File: src/rtl/hnf_pcrd_grant_sched.sv
// rtl/hnf_pcrd_grant_sched.sv - HN-F P-credit grant scheduler: retry queue, free-entry counter, grant issue
module hnf_pcrd_grant_sched #(
    parameter int MSHR_ENTRIES   = 16,
    parameter int RETRY_Q_DEPTH  = 8,
    parameter int SRCID_WIDTH    = 11,
    parameter int PCRDTYPE_WIDTH = 4
) (
    input  logic                                 clk,
    input  logic                                 rst,
    input  logic                                 retry_push_s1,
    input  logic [SRCID_WIDTH-1:0]               retry_srcid_s1,
    input  logic [PCRDTYPE_WIDTH-1:0]            retry_pcrdtype_s1,
    input  logic                                 mshr_alloc_s0,
    input  logic                                 mshr_release,
    output logic                                 pcrdgnt_valid,
    output logic [SRCID_WIDTH-1:0]               pcrdgnt_srcid,
    output logic [PCRDTYPE_WIDTH-1:0]            pcrdgnt_pcrdtype,
    input  logic                                 pcrdgnt_won,
    output logic                                 rxreq_retry_enable_s0,
    output logic [$clog2(MSHR_ENTRIES+1)-1:0]    avail_cnt,
    output logic [1:0]                           err_sticky
);
    localparam int CW = $clog2(MSHR_ENTRIES + 1);
    localparam int PW = $clog2(RETRY_Q_DEPTH);
    localparam int EW = SRCID_WIDTH + PCRDTYPE_WIDTH;
    localparam logic [CW-1:0]        AVAIL_RST = CW'(MSHR_ENTRIES);
    localparam logic signed [CW:0]   AVAIL_MAX = (CW+1)'(MSHR_ENTRIES);

    logic [EW-1:0]  mem_q [RETRY_Q_DEPTH];
    logic [EW-1:0]  mem_d [RETRY_Q_DEPTH];
    logic [PW:0]    wr_ptr_q, wr_ptr_d;
    logic [PW:0]    rd_ptr_q, rd_ptr_d;
    logic [CW-1:0]  avail_q, avail_d;
    logic [1:0]     err_q, err_d;

    logic              q_empty;
    logic              q_full;
    logic              pop;
    logic              push_ok;
    logic [EW-1:0]     head;
    logic signed [CW:0] avail_nxt;

    // Outputs decode registered state only.
    always_comb begin
        q_empty = (wr_ptr_q == rd_ptr_q);
        q_full  = (wr_ptr_q[PW] != rd_ptr_q[PW]) &&
                  (wr_ptr_q[PW-1:0] == rd_ptr_q[PW-1:0]);
        head    = mem_q[rd_ptr_q[PW-1:0]];

        pcrdgnt_valid         = !q_empty && (avail_q != '0);
        pcrdgnt_srcid         = q_empty ? '0 : head[EW-1:PCRDTYPE_WIDTH];
        pcrdgnt_pcrdtype      = q_empty ? '0 : head[PCRDTYPE_WIDTH-1:0];
        rxreq_retry_enable_s0 = (avail_q == '0) || !q_empty;
        avail_cnt             = avail_q;
        err_sticky            = err_q;
    end

    always_comb begin
        pop     = pcrdgnt_won && pcrdgnt_valid;
        // A full queue can still accept a push when the head leaves in the same cycle.
        push_ok = retry_push_s1 && (!q_full || pop);

        mem_d = mem_q;
        if (push_ok) begin
            mem_d[wr_ptr_q[PW-1:0]] = {retry_srcid_s1, retry_pcrdtype_s1};
        end
        wr_ptr_d = wr_ptr_q + {{PW{1'b0}}, push_ok};
        rd_ptr_d = rd_ptr_q + {{PW{1'b0}}, pop};

        avail_nxt = $signed({1'b0, avail_q})
                  + $signed({{CW{1'b0}}, mshr_release})
                  - $signed({{CW{1'b0}}, mshr_alloc_s0})
                  - $signed({{CW{1'b0}}, pop});

        err_d   = err_q;
        avail_d = avail_q;
        if (retry_push_s1 && !push_ok) begin
            err_d[0] = 1'b1;
        end
        if (pcrdgnt_won && !pcrdgnt_valid) begin
            err_d[1] = 1'b1;
        end
        if (avail_nxt[CW] || (avail_nxt > AVAIL_MAX)) begin
            err_d[1] = 1'b1;
        end else begin
            avail_d = avail_nxt[CW-1:0];
        end
    end

    always_ff @(posedge clk or posedge rst) begin
        if (rst) begin
            for (int i = 0; i < RETRY_Q_DEPTH; i++) begin
                mem_q[i] <= '0;
            end
            wr_ptr_q <= '0;
            rd_ptr_q <= '0;
            avail_q  <= AVAIL_RST;
            err_q    <= '0;
        end else begin
            mem_q    <= mem_d;
            wr_ptr_q <= wr_ptr_d;
            rd_ptr_q <= rd_ptr_d;
            avail_q  <= avail_d;
            err_q    <= err_d;
        end
    end
endmodule

File: config.mk
export PLATFORM = ihp-sg13g2
export DESIGN_NAME = hnf_pcrd_grant_sched
export DESIGN_NICKNAME = d
export VERILOG_FILES = /design/src/rtl/hnf_pcrd_grant_sched.sv
export SDC_FILE = /design/constraint.sdc
export NUM_CORES = 1
export LEC_CHECK = 0
export ABC_AREA = 1
export ABC_CLOCK_PERIOD_IN_PS = 7400
export BUFFER_PORTS_ARGS = -buffer_cell sg13g2_buf_2
export CORE_MARGIN = 22
export CORE_UTILIZATION = 53
export CTS_BUF_LIST = sg13g2_buf_8
export DETAILED_ROUTE_END_ITERATION = 12
export PLACE_DENSITY = 0.76
export SETUP_SLACK_MARGIN = 0.05
export SLEW_MARGIN = 20
export SYNTH_ARGS = -nofsm -noshare
export SYNTH_HDL_FRONTEND = slang
export SYNTH_SLANG_ARGS = --single-unit
File: constraint.sdc
create_clock -name clk -period 7.4 [get_ports clk]
set_clock_uncertainty 0.15 [all_clocks]
set_input_delay 0 -clock clk [delete_from_list [all_inputs] [get_ports clk]]
set_output_delay 0 -clock clk [all_outputs]
set_load 0.03 [all_outputs]
**After elaboration in Yosys (flattened, before gate mapping)**

Cells that the tools add are included.

- Register bits: 135
- Logic and storage cells: 54

- Add/sub/neg operators: 5
- Order comparisons: 4
- Equal/unequal tests: 3
- Muxes and demuxes: 10
- Bitwise operators: 2
- Reduce and logical (&&, ||, !) cells: 17

Operators with widths:

| kind | count |
|---|---|
| 120-bit bitwise mux | 1 |
| 15-bit binary-select mux with 3-bit select | 1 |
| 15-bit demux with 3-bit select | 1 |
| 15-bit 2-to-1 mux | 3 |
| 6-bit by 2-bit subtractor with 6-bit output | 2 |
| 11-bit 2-to-1 mux | 1 |
| 4-bit by 1-bit adder with 4-bit output | 2 |
| 4-bit >= comparator, second input constant | 2 |
| 3-bit NOT with 4-bit output | 2 |
| 1-bit logical AND | 7 |
| 5-bit by 1-bit adder with 6-bit output | 1 |
| 6-bit > comparator, second input constant | 1 |
| 5-bit logical NOT | 1 |
| 5-bit nonzero test | 1 |
| 4-bit equality test | 1 |
| 1-bit logical NOT | 4 |
| 4-bit by 1-bit < comparator with 1-bit output, second input constant | 1 |
| 4-bit 2-to-1 mux | 1 |
| 3-bit equality test | 1 |
| 1-bit logical OR | 3 |
| 1-bit 2-to-1 mux | 2 |
| 2-bit nonzero test | 1 |
| 1-bit inequality test | 1 |

**Longest topological paths before layout**

Gate-level depths: netlist (run 1).

- Word-level depth: 8
- Gate-level depth with buffers: 20

**Least setup slack after synthesis (run 1)**

No wires, ideal clock.

- Kind: register to register
- Start point: register avail_q[2] (netlist: avail_cnt[2])
- End point: register avail_q[0] (netlist: avail_cnt[0])
- Arrival time: 1.616 ns
- Required time: 7.132 ns
- Path slack: 5.516 ns
- Stages on the path, launching flop included: 20
- Cell sequence: dfrbpq_1 buf_8 inv_2 nand4_1 inv_1 nor2_2 nand2_2 nand2_2 nand2_1 nand2b_1 nand3_1 nor2_2 nand3_1 nand2_1 nand2_2 nand2_2 nand2_2 nand2_2 nand2_1 nand2_1

- Longest elaborated chain between the ends: 6
- Elaborated cells on any way between the ends: 8

RTL lines:

| item | RTL line | RTL |
|---|---|---|
| start: declaration | 33 | `logic [CW-1:0] avail_q, avail_d;` |
| start signal: assignment | 103 | `avail_q <= avail_d;` |
| 5-bit nonzero test (*) | 50 | `pcrdgnt_valid = !q_empty && (avail_q != '0);` |
| 1-bit logical AND (*) | 50 |  |
| net pcrdgnt_valid | 15 | `output logic pcrdgnt_valid,` |
| 1-bit logical AND (*) | 59 | `pop = pcrdgnt_won && pcrdgnt_valid;` |
| 6-bit by 2-bit subtractor with 6-bit output (*) | 73 | `- $signed({{CW{1'b0}}, pop});` |
| 6-bit > comparator | 83 | `if (avail_nxt[CW] \|\| (avail_nxt > AVAIL_MAX)) begin` |
| 1-bit logical OR | 83 |  |

Mark *: on every way through the listed nets, which the timed path passes. The rest lies on a longest branch.
A chain may end at the register's enable or synchronous reset.

**Worst setup path in the final report (run 1)**

- Start point: register avail_q[2] (netlist: avail_cnt[2])
- End point: register mem_q[1] (netlist name)

- Longest elaborated chain between the ends: 5

RTL lines:

| item | RTL line | RTL |
|---|---|---|
| 5-bit nonzero test | 50 |  |
| 1-bit logical AND | 50 |  |
| 1-bit logical AND | 59 |  |
| 1-bit logical OR | 61 | `push_ok = retry_push_s1 && (!q_full \|\| pop);` |
| 1-bit logical AND | 61 |  |
| end signal: assignment | 100 | `mem_q <= mem_d;` |
| end: declaration | 29 | `logic [EW-1:0] mem_q [RETRY_Q_DEPTH];` |

No other way between the ends.

==> results.json, run 1 <==
{
  "post_cts_resize_count": 0,
  "placement.io_buffers": 44,
  "cts-buffers-inserted": 49,
  "fanout_violations": 1,
  "failing_checks": "fanout limit",
  "timing.hold.ws_ns": 0.03984,
  "antenna_violations_before_repair": 0,
  "pwr_density_cell_nw_per_um2": 240.8,
  "post_route_cells_drive_above_1_share": 0.1193,
  "syn-num-nets": 781,
  "ff_latch_area_sq_um": 6613,
  "half_perimeter_wire_length_of_the_detailed_placement_result_um": 16580,
  "clock-root-buffer": "sg13g2_buf_8",
  "yosysSeqAreaShare": 0.5494,
  "vias_per_cell": 6.344,
  "tightest_slew_ns": 0.3485,
  "routabilityCongestion": 0.5458,
  "worstPathMaxFanout": 8,
  "setup_tns_ns": 0,
  "num-nets-final": 921,
  "mean_cell_area_of_the_mapped_netlist_sq_um": 15.84,
  "hold_viol": 0,
  "fill_cells": 1112,
  "critical_path_arrival_ns": 2.23,
  "run_status": "finished, violations left",
  "rows": 39,
  "detailedRoute.firstIterationViolations": 275,
  "finish.instance_area_sq_um": 14030,
  "finalSetupViolCount": 0,
  "preCtsSetupSlack_ns": 5.221,
  "timing.hold.worst.class": "input pin to flop",
  "timing.final.ws_setup_ns": 5.171,
  "clk_transition_reported_paths_ns": 0.03,
  "dpl_cell_area_sq_um": 12540,
  "leakage_nw": 603.2,
  "coreArea_sq_um": 22150,
  "reg2reg_setup_slack_ns": 5.17,
  "syn_to_layout_area_delta_pct": 16.50,
  "detail_route.wl_per_cell_um": 25.11,
  "path_class": "flop to flop",
  "max_slew_margin": 0.8610,
  "die_width_um": 194.7,
  "grt-busiest-layer": "Metal2",
  "vias": 5741,
  "antennaDiodeCount": 0,
  "vdd_ir_drop_max_uv": 3074,
  "n_tap_cell": 0,
  "rsz0062_at_grt": "no",
  "achievable-frequency_ghz": 0.4487,
  "cts_tree": "built",
  "timing.max_cap.violations": 0,
  "wl_um": 22730,
  "grt_pass1_wl_um": 36970,
  "grt_use_metal2": 0.2009,
  "final.period_utilization": 0.3012,
  "floorplan.initialDensity": 0.5435,
  "synth.top_cell.area_share": 0.5494,
  "io_pins": 45,
  "route.antenna.remaining_nets": 0,
  "vias_in_the_first_global_route": 5827,
  "ctsLongestPathBuffers": 3,
  "final_common_cell": "sg13g2_o21ai_1",
  "synth.cell_area_sq_um": 12040,
  "drt-pass1-iter-count": 5,
  "flip_flop_and_latch_count_after_synthesis": 135,
  "cts_num_sinks": 135,
  "worst_ep_required_time_ns": 7.41,
  "remaining_drc_errors": 0,
  "die_height_um": 194.7,
  "synthCells": 760,
  "fp.dieArea_sq_um": 37910,
  "worst_setup_path_start_kind": "flop",
  "grt-ovfl-total": 0,
  "synth_area_leaders": "sg13g2_dfrbpq_1 (55%), sg13g2_o21ai_1 (14%), sg13g2_nand2_1 (8.5%)",
  "clk_latency_ns": 0.30,
  "post-route-min-period_ns": 2.229,
  "post_synth_num_cell_types": 26,
  "h-tree-depth": 5,
  "multi_input_comb_area_sq_um": 4547,
  "synth_top_area_cell": "sg13g2_dfrbpq_1",
  "synthesis_warnings": 1,
  "grt_use_total": 0.08081,
  "commonest_cells_after_routing_fill_and_taps_aside": "sg13g2_o21ai_1 (181), sg13g2_nand2_1 (141), sg13g2_dfrbpq_1 (135)",
  "setup.worst_path.end_class": "flop",
  "use_metal3": 0.1302,
  "pins_over_slew_limit": 0,
  "grt_start_max_net_pins": 17,
  "use_metal4": 0
}
[registers in the layout, summed over array words and instances (netlist names)]
| name | flops |
|---|---|
| mem_q | 120 |
| wr_ptr_q | 4 |
| rd_ptr_q | 4 |
| avail_cnt | 5 |
| err_sticky | 2 |
[routing by layer]
metal / wire length, um / vias up
Metal1: - / 2912
Metal2: 11540 / 2683
Metal3: 10330 / 142
Metal4: 785 / 4
Metal5: 68 / -
[report_power, final]
| part | internal, mW | switching (mW) |
|---|---|---|
| Combinational | 0.398 | 0.692 |
| Sequential | 1.44 | 0.120 |
| Clock | 0.486 | 0.241 |
| Total | 2.32 | 1.05 |
[cell usage after synthesis]
cell type / n
sg13g2_a21o_1: 2
sg13g2_a21oi_1: 48
sg13g2_a22oi_1: 15
sg13g2_and2_1: 2
sg13g2_buf_1: 52
sg13g2_buf_16: 1
sg13g2_buf_2: 1
sg13g2_buf_4: 1
sg13g2_buf_8: 3
sg13g2_dfrbpq_1: 135
sg13g2_inv_1: 65
sg13g2_inv_2: 1
sg13g2_mux2_1: 15
sg13g2_nand2_1: 141
sg13g2_nand2_2: 10
sg13g2_nand2b_1: 18
sg13g2_nand3_1: 18
sg13g2_nand4_1: 2
sg13g2_nor2_1: 23
sg13g2_nor2_2: 3
sg13g2_nor2b_1: 1
sg13g2_nor2b_2: 1
sg13g2_nor3_1: 3
sg13g2_o21ai_1: 181
sg13g2_xnor2_1: 14
sg13g2_xor2_1: 4
[worst paths after layout]
path                       cells after the start     startpoint            end
min reg2reg                                    1  err_sticky[0]  err_sticky[0]
max reg2reg                                   11   avail_cnt[2]       mem_q[1]
max in group asynchronous                      8            rst      mem_q[22]
max                                           11   avail_cnt[2]       mem_q[1]
min in group asynchronous                      3            rst      mem_q[79]
min                                            7   mshr_release   avail_cnt[0]
[critical path, cell delays in order, from the launching register on]
cell and delay [ns]:
sg13g2_dfrbpq_1 0.27, sg13g2_inv_2 0.06, sg13g2_nand4_1 0.09, sg13g2_inv_1 0.07, sg13g2_nor3_1 0.22, sg13g2_nor3_1 0.10, sg13g2_nor2b_1 0.12, sg13g2_and2_1 0.18
sg13g2_nand3_1 0.33, sg13g2_buf_1 0.21, sg13g2_buf_1 0.18, sg13g2_o21ai_1 0.13
[area by class of cell]
| cell class | count | share of cell area |
|---|---|---|
| Sequential cell | 135 | 0.4715 |
| Multi-Input combinational cell | 501 | 0.3242 |
| Timing Repair Buffer | 147 | 0.09340 |
| Clock inverter | 7 | 0.002717 |
| Inverter | 66 | 0.02574 |
| Clock buffer | 49 | 0.08241 |
[repair_timing]
action	CTS	global route
setup buffers	0	0
hold endpoints to repair	130	0
hold buffers	18	0
[kinds of logic (layout without fill, tap and decap cells)]
group	after synthesis	count (layout)	share of synthesized area
xor+xnor	18	18	0.02170
buf+inv	124	269	0.07295
compound gates	246	246	0.1882
simple gates	222	222	0.1451
flops	135	135	0.5494
mux	15	15	0.02261
[through the flow]
step | power, mW | util | std cells
2_1_floorplan | 2.338 | - | 760
3_3_place_gp | 2.590 | 0.5661 | 831
3_5_place_dp | 2.636 | 0.5661 | 831
4_1_cts | 3.377 | 0.6332 | 905
5_1_grt | 3.558 | 0.6332 | 905
6_report | 3.378 | 0.6332 | 905
(Power assumes the default switching activity.)
==> inputs of run 2 (changes only) <==
- ABC_CLOCK_PERIOD_IN_PS: 7400 -> 2300
- clock period: 7.4 -> 2.3 ns (I/O delays scaled with it)
==> results.json, run 2 (synthesis gave the netlist of run 1 again) <==
{
  "run_status": "finished, violations left",
  "failing_checks": "fanout limit",
  "floorplan.initialDensity": 0.5435,
  "cts_tree": "built",
  "reg2reg_setup_slack_ns": 0.26,
  "grt_start_max_net_pins": 17,
  "routabilityCongestion": 0.5450,
  "grt_pass1_wl_um": 36970,
  "wl_um": 23180,
  "critical_path_arrival_ns": 1.95,
  "num-nets-final": 932,
  "hold_viol": 0,
  "path_class": "flop to primary output",
  "post-route-min-period_ns": 2.102,
  "timing.max_cap.violations": 0,
  "crit-reg2reg-launch": "wr_ptr_q[2]",
  "antennaDiodeCount": 0,
  "clk_latency_ns": 0.30,
  "io_pins": 45,
  "utilization_of_the_core_after_routing": 0.6388,
  "syn_to_layout_area_delta_pct": 17.53,
  "clock-root-buffer": "sg13g2_buf_8",
  "worst_ep_required_time_ns": 2.15,
  "setup.worst_path.end_class": "primary output",
  "die_height_um": 194.7,
  "timing.hold.ws_ns": 0.05160,
  "timing.reg2reg.worst_path_depth": 10,
  "h-tree-depth": 5,
  "worstPathMaxFanout": 8,
  "vias": 5783,
  "largest_reg_flops": 120,
  "grt-ovfl-total": 0,
  "detail_route.wl_per_cell_um": 25.30,
  "route.antenna.remaining_nets": 0,
  "tightest_slew_ns": 0.3843,
  "max_slew_margin": 0.8467,
  "finalSetupViolCount": 0,
  "timing.hold.worst.class": "input pin to flop",
  "drt-pass1-iter-count": 5,
  "metal3WireLength_um": 10240,
  "crit-reg2reg-capture": "mem_q[60]",
  "antenna_violations_before_repair": 0,
  "worst_hold_startpoint": "mshr_release",
  "pwr_density_cell_nw_per_um2": 769.6,
  "rsz0062_at_grt": "yes",
  "leakage_nw": 603.2,
  "fill_cells": 1087,
  "achievable-frequency_ghz": 0.4759,
  "worst_setup_path_start_kind": "flop",
  "pins_over_slew_limit": 0,
  "vdd_ir_drop_max_uv": 9585,
  "commonest_cells_after_routing_fill_and_taps_aside": "sg13g2_o21ai_1 (181), sg13g2_nand2_1 (141), sg13g2_dfrbpq_1 (135)",
  "wire_length_the_detailed_router_placed_on_metal2_um": 12040,
  "hold-path-endpoint": "avail_cnt[0]",
  "fp.dieArea_sq_um": 37910,
  "half_perimeter_wire_length_of_the_detailed_placement_result_um": 17070,
  "post_route_cells_drive_above_1_share": 0.1310,
  "setup_tns_ns": 0,
  "final_cells": 916,
  "fanout_violations": 1,
  "cts_num_sinks": 135,
  "placement.io_buffers": 44,
  "multi_input_comb_area_sq_um": 4547,
  "ff_latch_area_sq_um": 6613,
  "coreArea_sq_um": 22150,
  "preCtsSetupSlack_ns": 0.3028,
  "n_tap_cell": 0,
  "min_delay_path_depth": 7,
  "grt_use_total": 0.08180,
  "dr_wl_metal4_um": 901,
  "post-place-cells": 842,
  "final_common_cell": "sg13g2_o21ai_1",
  "cts-buffers-inserted": 49,
  "remaining_drc_errors": 0,
  "die_width_um": 194.7,
  "clk_transition_reported_paths_ns": 0.02,
  "detailedRoute.firstIterationViolations": 335,
  "final.period_utilization": 0.9137,
  "ctsLongestPathBuffers": 3,
  "register_with_the_highest_flop_count": "mem_q",
  "rows": 39,
  "timing.final.ws_setup_ns": 0.1985,
  "vias_per_cell": 6.313,
  "vias_in_the_first_global_route": 5701
}
-- run 2: critical path, cell delays in order (launching register included) --
cell,delay [ns]
sg13g2_dfrbpq_1,0.21
sg13g2_buf_1,0.18
sg13g2_buf_2,0.18
sg13g2_buf_1,0.17
sg13g2_buf_1,0.20
sg13g2_buf_2,0.17
sg13g2_mux2_1,0.18
sg13g2_a22oi_1,0.13
sg13g2_a21oi_1,0.11
sg13g2_buf_2,0.13
-- run 2: worst max path at each step --
stage / from / end / slack, ns / cells after the start
detailed placement: wr_ptr_q[2] / avail_cnt[1] / 0.30 / 16
CTS: rd_ptr_q[1] / pcrdgnt_srcid[6] / 0.05 / 9
finish: rd_ptr_q[1] / pcrdgnt_srcid[6] / 0.20 / 9
floorplan: avail_cnt[2] / avail_cnt[0] / 0.42 / 19
global placement: avail_cnt[2] / mem_q[45] / 0.37 / 11
global route: rd_ptr_q[1] / pcrdgnt_srcid[6] / 0.05 / 9
-- run 2: what timing repair did --
item / CTS / global route
gates resized for setup: 0 / 3
setup buffers: 0 / 0
hold buffers: 18 / 0
endpoints found under the hold margin: 138 / 0
endpoints found under the setup margin: 0 / 6
-- run 2: final cells by class --
type,instances,share of cell area
Sequential cell,135,0.4674
Multi-Input combinational cell,501,0.3214
Timing Repair Buffer,158,0.1012
Clock buffer,49,0.08169
Inverter,66,0.02565
Clock inverter,7,0.002693
-- run 2: through the flow --
stage	total power, mW	area [sq um]
2_1_floorplan	7.506	12040
3_3_place_gp	8.355	12660
3_5_place_dp	8.523	12660
4_1_cts	10.89	14140
5_1_grt	11.47	14150
6_report	10.89	14150
-- run 2: metal layers --
metal,share of wire,track usage
Metal2,0.52,0.2077
Metal3,0.44,0.1284
Metal4,0.039,0
Metal5,0,0
-- run 2: power by group --
| group | internal (mW) | switching [mW] |
|---|---|---|
| sequential | 4.63 | 0.385 |
| combinational | 1.31 | 2.23 |
| clock | 1.56 | 0.764 |
| total | 7.51 | 3.38 |
==> inputs of run 3 (changes only) <==
- CORE_ASPECT_RATIO: default -> 1.75
- MAX_ROUTING_LAYER: default -> Metal4
==> results.json, run 3 (synthesis gave the netlist of run 1 again) <==
{
  "worst_hold_startpoint": "mshr_release",
  "setup.worst_path.end_class": "flop",
  "worst_ep_required_time_ns": 2.31,
  "placement.io_buffers": 44,
  "cts_num_sinks": 135,
  "metal3WireLength_um": 9366,
  "grt_pass1_wl_um": 38390,
  "largest_reg_flops": 120,
  "rows": 52,
  "final.period_utilization": 0.9167,
  "hold-path-endpoint": "avail_cnt[0]",
  "vias_per_cell": 6.465,
  "max_slew_margin": 0.8639,
  "post_route_cells_drive_above_1_share": 0.1341,
  "preCtsSetupSlack_ns": 0.1787,
  "achievable-frequency_ghz": 0.4743,
  "pwr_density_cell_nw_per_um2": 774.7,
  "power_switching_mw": 3.464,
  "finish.instance_area_sq_um": 14160,
  "timing.hold.worst.class": "input pin to flop",
  "power_switching_share": 0.3157,
  "crit-reg2reg-capture": "mem_q[32]",
  "post-place-cells": 838,
  "die_width_um": 157.9,
  "tightest_slew_ns": 0.3412,
  "io_pins": 45,
  "detailedRoute.firstIterationViolations": 442,
  "grt_start_max_net_pins": 17,
  "remaining_drc_errors": 0,
  "setup_tns_ns": 0,
  "routabilityCongestion": 0.6522,
  "critical_path_arrival_ns": 2.12,
  "crit-reg2reg-launch": "wr_ptr_q[2]",
  "cts-buffers-inserted": 49,
  "final_common_cell": "sg13g2_o21ai_1",
  "leakage_nw": 608.9,
  "clk_latency_ns": 0.30,
  "h-tree-depth": 5,
  "floorplan.initialDensity": 0.5384,
  "vias_in_the_first_global_route": 5759,
  "ctsLongestPathBuffers": 3,
  "fp.dieArea_sq_um": 38430,
  "antenna_violations_before_repair": 0,
  "p_total_mw": 10.97,
  "sequential_power_share": 0.458,
  "drt-pass1-iter-count": 5,
  "hold_viol": 0,
  "n_tap_cell": 0,
  "syn_to_layout_area_delta_pct": 17.62,
  "run_status": "finished, violations left",
  "timing.reg2reg.worst_path_depth": 12,
  "coreArea_sq_um": 22360,
  "vias": 5928,
  "clkPwrFrac": 0.212,
  "ff_latch_area_sq_um": 6613,
  "pins_over_slew_limit": 0,
  "grt_use_total": 0.1223,
  "final_cells": 917,
  "die_height_um": 243.4,
  "register_with_the_highest_flop_count": "mem_q",
  "fanout_violations": 1,
  "min_delay_path_depth": 7,
  "worstPathMaxFanout": 8,
  "route.antenna.remaining_nets": 0,
  "reg2reg_setup_slack_ns": 0.19,
  "rsz0062_at_grt": "yes",
  "wire_length_the_detailed_router_placed_on_metal2_um": 13650,
  "half_perimeter_wire_length_of_the_detailed_placement_result_um": 18020,
  "dr_wl_metal4_um": 1316,
  "antennaDiodeCount": 0,
  "num-nets-final": 933,
  "finalSetupViolCount": 0,
  "failing_checks": "fanout limit",
  "power.share.combinational": 0.330,
  "path_class": "flop to flop",
  "clk_transition_reported_paths_ns": 0.03,
  "multi_input_comb_area_sq_um": 4560,
  "vdd_ir_drop_max_uv": 16670,
  "grt-ovfl-total": 0,
  "detail_route.wl_per_cell_um": 26.54,
  "timing.final.ws_setup_ns": 0.1917,
  "cts_tree": "built",
  "timing.hold.ws_ns": 0.05410,
  "commonest_cells_after_routing_fill_and_taps_aside": "sg13g2_o21ai_1 (181), sg13g2_nand2_1 (141), sg13g2_dfrbpq_1 (135)",
  "internal_power_mw": 7.506,
  "timing.max_cap.violations": 0,
  "utilization_of_the_core_after_routing": 0.6332,
  "clock-root-buffer": "sg13g2_buf_8",
  "dpl_cell_area_sq_um": 12610,
  "wl_um": 24340,
  "fill_cells": 1125,
  "worst_setup_path_start_kind": "flop",
  "post-route-min-period_ns": 2.108
}
-- run 3: changes by cell type in the layout (fill, tap and decap cells not counted), sizes merged --
| cell | change |
|---|---|
| buf | +1 |
-- run 3: per-layer routing --
layer / part of all wire / vias up / GRT usage
Metal1: - / 2928 / -
Metal2: 0.56 / 2792 / 0.2402
Metal3: 0.38 / 208 / 0.1199
Metal4: 0.054 / 0 / 0.007397
Metal5: 0 / - / -
-- run 3: final cells by class --
type | instances | area share
timing repair buffer | 159 | 0.1010
clock inverter | 7 | 0.002691
multi-input combinational | 501 | 0.3220
clock buffer | 49 | 0.08162
sequential | 135 | 0.4671
inverter | 66 | 0.02563
-- run 3: worst max-delay path by stage --
stage | start | endpoint | slack [ns] | cells after the start
global placement | wr_ptr_q[2] | avail_cnt[2] | 0.34 | 13
finish | wr_ptr_q[2] | mem_q[32] | 0.19 | 12
detailed placement | wr_ptr_q[2] | avail_cnt[0] | 0.18 | 15
global route | wr_ptr_q[1] | avail_cnt[0] | 0.03 | 17
floorplan | avail_cnt[2] | avail_cnt[0] | 0.42 | 19
CTS | avail_cnt[2] | mem_q[67] | 0.12 | 10
-- run 3: worst max-delay path, stage by stage, from the launching register on --
cell,delay (ns)
sg13g2_dfrbpq_1,0.25
sg13g2_xnor2_1,0.12
sg13g2_nand3_1,0.14
sg13g2_nor2b_2,0.12
sg13g2_nor3_2,0.07
sg13g2_nor3_1,0.15
sg13g2_nor2b_1,0.15
sg13g2_and2_1,0.16
sg13g2_nand2_1,0.11
sg13g2_buf_1,0.22
sg13g2_buf_1,0.19
sg13g2_nand2_1,0.09
sg13g2_o21ai_1,0.05
-- run 3: power by group through the flow --
stage | logic (mW) | clock network (mW) | registers, mW
after floorplan | 2.56 | 0 | 4.95
after global placement | 3.43 | 0 | 5.00
after detailed placement | 3.53 | 0 | 5.04
after CTS | 3.59 | 2.33 | 5.02
after global routing | 4.00 | 2.44 | 5.10
final | 3.62 | 2.33 | 5.02
-- run 3: repair_timing --
| item | 4_1_cts | 5_1_grt |
|---|---|---|
| hold buffers | 18 | 0 |
| endpoints found under the hold margin | 140 | 0 |
| setup endpoints to repair | 0 | 46 |
| setup buffers | 0 | 5 |
| resized for setup | 0 | 3 |
